[src/rtl/regfile_sync.sv]
// regfile_sync: 2R/1W register file with byte-enabled writes, write-through bypass, sweep clear and LED byte tap
module regfile_sync #(
  parameter int DATA_W  = 32,
  parameter int ADDR_W  = 5,
  parameter bit ZERO_R0 = 1'b1,
  localparam int NB = DATA_W / 8,
  localparam int BW = (NB > 1) ? $clog2(NB) : 1
) (
  input  logic              Clk,
  input  logic              Reset,
  input  logic              Clr_Req,
  output logic              Busy,
  input  logic              Write_Reg,
  input  logic [ADDR_W-1:0] W_Addr,
  input  logic [DATA_W-1:0] W_Data,
  input  logic [NB-1:0]     W_BE,
  input  logic [ADDR_W-1:0] R_Addr_A,
  input  logic [ADDR_W-1:0] R_Addr_B,
  output logic [DATA_W-1:0] R_Data_A,
  output logic [DATA_W-1:0] R_Data_B,
  input  logic              Disp_Sel,
  input  logic [BW-1:0]     Disp_Byte,
  output logic [7:0]        LED
);
  localparam int DEPTH = 2 ** ADDR_W;
  typedef enum logic {IDLE, CLEAR} state_t;
  state_t state, state_n;
  logic [DATA_W-1:0] mem [DEPTH];
  logic [ADDR_W-1:0] ptr;
  logic wr_ok;
  logic [DATA_W-1:0] merged, rd_a, rd_b, disp;
  assign Busy = state == CLEAR;
  assign wr_ok = !Busy && Write_Reg && !(ZERO_R0 && W_Addr == '0);
  always_comb begin
    state_n = (state == IDLE) ? (Clr_Req ? CLEAR : IDLE) : ((ptr == '1) ? IDLE : CLEAR);
  end
  always_comb begin
    merged = mem[W_Addr];
    for (int k = 0; k < NB; k++)
      merged[8*k +: 8] = W_BE[k] ? W_Data[8*k +: 8] : mem[W_Addr][8*k +: 8];
  end
  // the entry being swept this cycle must already read as zero
  assign rd_a = ((ZERO_R0 && R_Addr_A == '0) || (Busy && R_Addr_A == ptr)) ? '0 :
                (wr_ok && R_Addr_A == W_Addr) ? merged : mem[R_Addr_A];
  assign rd_b = ((ZERO_R0 && R_Addr_B == '0) || (Busy && R_Addr_B == ptr)) ? '0 :
                (wr_ok && R_Addr_B == W_Addr) ? merged : mem[R_Addr_B];
  always_ff @(posedge Clk or negedge Reset) begin
    if (!Reset) begin
      state    <= IDLE;
      ptr      <= '0;
      R_Data_A <= '0;
      R_Data_B <= '0;
    end else begin
      state    <= state_n;
      ptr      <= Busy ? ptr + 1'b1 : '0;
      R_Data_A <= rd_a;
      R_Data_B <= rd_b;
    end
  end
  always_ff @(posedge Clk or negedge Reset) begin
    if (!Reset) begin
      for (int i = 0; i < DEPTH; i++) mem[i] <= '0;
    end else if (Busy) begin
      mem[ptr] <= '0;
    end else if (wr_ok) begin
      mem[W_Addr] <= merged;
    end
  end
  assign disp = Disp_Sel ? R_Data_B : R_Data_A;
  assign LED  = 8'(disp >> {Disp_Byte, 3'd0});
endmodule

[config.mk]
export PLATFORM = asap7
export DESIGN_NAME = regfile_sync
export DESIGN_NICKNAME = d
export VERILOG_FILES = /design/src/rtl/regfile_sync.sv
export SDC_FILE = /design/constraint.sdc
export NUM_CORES = 2
export LEC_CHECK = 0
export ABC_AREA = 0
export BUFFER_PORTS_ARGS = -buffer_cell BUFx4_ASAP7_75t_R
export CORE_MARGIN = 1.2
export CORE_UTILIZATION = 58
export CORNER = BC
export DETAILED_ROUTE_END_ITERATION = 10
export HOLD_SLACK_MARGIN = 12.0
export PLACE_DENSITY_LB_ADDON = 0.3
export REMOVE_ABC_BUFFERS = 1
export SYNTH_ARGS = -nofsm -noshare
export SYNTH_HDL_FRONTEND = slang
export SYNTH_SLANG_ARGS = --single-unit
[constraint.sdc]
# times in ps, capacitances in fF
create_clock -name Clk -period 260 [get_ports Clk]
set_input_delay 39 -clock Clk [delete_from_list [all_inputs] [get_ports Clk]]
set_output_delay 39 -clock Clk [all_outputs]
set_load 10 [all_outputs]
==> metrics <==
Pleak=755 nW; worst path arrival time=239 ps; WP buf/inv=1; sw frac=38.5%; Root Driver=BUFx16f; Cell Area, Synth=0.00111 sq mm; clock latency on the worst-skew pair=83 ps; Logic pwr share=36.1%; Critical Path, Cell by Cell=NAND2x1, OA211x2, AO21x2, OA21x2, BUFx6f; Clock power frac=33.9%; CP max FO=2; critical path class=flop to output pin; busiest grt layer=M2; Max Fclk=3.59 GHz; Rows=161; core box area=0.00190 sq mm; drt first pass iters=9; M4 Track Usage GR=17.1%; Area contributors post-synth=DFFASRHQNx1, OA211x2, AO32x1, NAND2x1, BUFx2; Adder-Cell Fraction of Synth Area=0%; final worst-path cycle share=107%; overflow left after global routing=0; Vias/cell=10.2; fillcell total=9651; Total Wirelength=46400 microns; Mapped Cells=8733; largest net degree at the start of global routing=68; clk sinks=1094; register area=415 sq um; DIE AREA=0.00213 sq mm; min Tclk post-route=278 ps; largest family of logic cells by synthesized area=compound AO/OA/AOI/OAI gates; CTS Buffer Depth=3; Ys Warns=1; max_slew headroom=47.2%; ys flop type=DFFASRHQNx1; compound-gate portion of the synthesized area=32.6%; WL per Instance=4.39 microns; sequential element share of the synthesized area=37.4%; Internal=10.8 mW; synthesis-stage register bit count=1094; utilization after layout=66.5%; die width=46.1 microns; final net count=10200; Hold Path Class=primary input to flop; CP top delay family=compound AO/OA/AOI/OAI gates; hold_ws=21.3 ps; sequential power share=30.0%; Starting Density=58.4%; Via Count=108000; vias in the first global route=88500; Largest stage delay, worst path=50 ps; CTS tree=built; post-route cell area=0.00126 sq mm; post-synthesis async set-or-reset flop share=100%; Peak VDD IR=0.0147 V; Synth cell types=36; fraction of layout cells with a size suffix above 1=32.0%; Placed Instances=10400; DR iter-0 viols=4840; xor-xnor portion of the synthesized cell area=0.318%; area of the multi-input gates=569 sq um; hpwl dp=31800 microns; Setup crit start kind=flop; Psw=6.77 mW; capturing element type of the critical path=output pin; top cell type's share of synthesized area=37.4%; Post-synth top cells=NAND2x1, OA211x2, INVx1; RSZ-0062 raised after global routing=true; MaxCap Viol Count=0; Final Non-Filler Cells=10600; clock buffer count from CTS=59; status=finished with violations; failing checks=setup timing; CTS HTree Levels=2; simple-gate portion of the synthesized area=18.3%; Slew @ Worst Pin=169 ps; Residual DRC=0; Clock Skew=10.9 ps; most common cell in the netlist=NAND2x1; Synth area leader=DFFASRHQNx1; Slew Viols, Final=0; CP max stage cell=DFFASRHQNx1; clk slew on worst S/H paths=19 ps; Setup WS pre-CTS=-50.2 ps; Synth Area per Inst=0.127 sq um; first-pass GRT wire length=62100 microns; die height=46.1 microns; n_diodes=0; setup TNS=-109 ps; Post-DP Area=0.00123 sq mm; IO Pins=131; global placer's final weighted congestion=0.709; I/O Buffers=130; GR Util All Layers=25.1%; ANT nets after route=0; M3 usage=47.8%; Final Power=17.6 mW; critical path required time=221 ps; pwr dens=13900 mW/mm^2; P&R area growth vs syn=13.9%; Final Hold Vio Count=0; setup slack after layout=-18.4 ps; Final Setup Violations=8; M2 GRT Util=48.6%
worst paths after layout:
check | from | endpoint | slack (ps) | depth (start not counted)
max in group asynchronous | Reset | mem[416] | 122 | 5
min in group asynchronous | Reset | mem[42] | 27 | 4
max reg2reg | ptr[1] | R_Data_A[10] | 2 | 6
min reg2reg | mem[1014] | mem[1014] | 41 | 1
max | R_Data_A[10] | LED[2] | -18 | 5
min | W_Data[28] | mem[252] | 21 | 3
worst min-delay path: cells and delay by family:
kind	cells	cell delay, ps
and+or+nand+nor	1	36
AOI/OAI and AO/OA	1	28
buffers and inverters	1	16
state kept, by name (all words and copies together), names as in the netlist:
| name | flops |
|---|---|
| Busy | 1 |
| R_Data_A | 32 |
| R_Data_B | 32 |
| ptr | 5 |
| mem | 1024 |
cells in the final DEF (no fill, tap or decap), types with 239 or more instances in the layout:
cell type / count
OA21x2: 366
NAND2x1: 1275
AO32x1: 1017
BUFx3: 627
NOR2x1: 239
OA211x2: 1227
BUFx6f: 462
DFFASRHQNx1: 1094
INVx1: 1139
TIEHIx1: 1094
AO21x1: 415
cells by family after synthesis:
| logic type | after synthesis |
|---|---|
| other | 1 |
| xor gates and xnor gates | 22 |
| AOI/OAI and AO/OA | 3202 |
| buffers and inverters | 2140 |
| and+or+nand+nor | 2274 |
| DFF | 1094 |
metal layers:
layer	up-vias	wire length (microns)
M4	2867	12500
M1	33400	-
M2	55100	9390
M7	-	64
M3	16300	20500
M6	19	298
M5	287	3670
final cells by class:
cell class	count	share of cell area, %
Tie cell	1094	3.79
Sequential cell	1094	32.8
Clock inverter	22	0.180
Clock buffer	87	2.37
Inverter	1147	3.98
Multi-Input combinational cell	5498	45.0
Timing Repair Buffer	1238	10.9
Tap cell	403	0.930
what timing repair did:
item	in CTS	in global routing
endpoints found under the setup margin	9	8
setup buffers	8	0
hold endpoints to repair	860	0
resized for setup	19	1
hold buffers	27	0
pin swaps	12	10
power by group through the flow:
stage / Clock, mW / Combinational, mW / Sequential [mW]
after detailed placement: 0 / 6.05 / 5.36
final: 5.95 / 6.34 / 5.26
after global placement: 0 / 5.98 / 5.35
after CTS: 5.87 / 6.10 / 5.26
after floorplan: 0 / 3.68 / 5.29
after global routing: 6.06 / 6.37 / 5.28
Note: power is estimated with default switching activity, not from simulation.
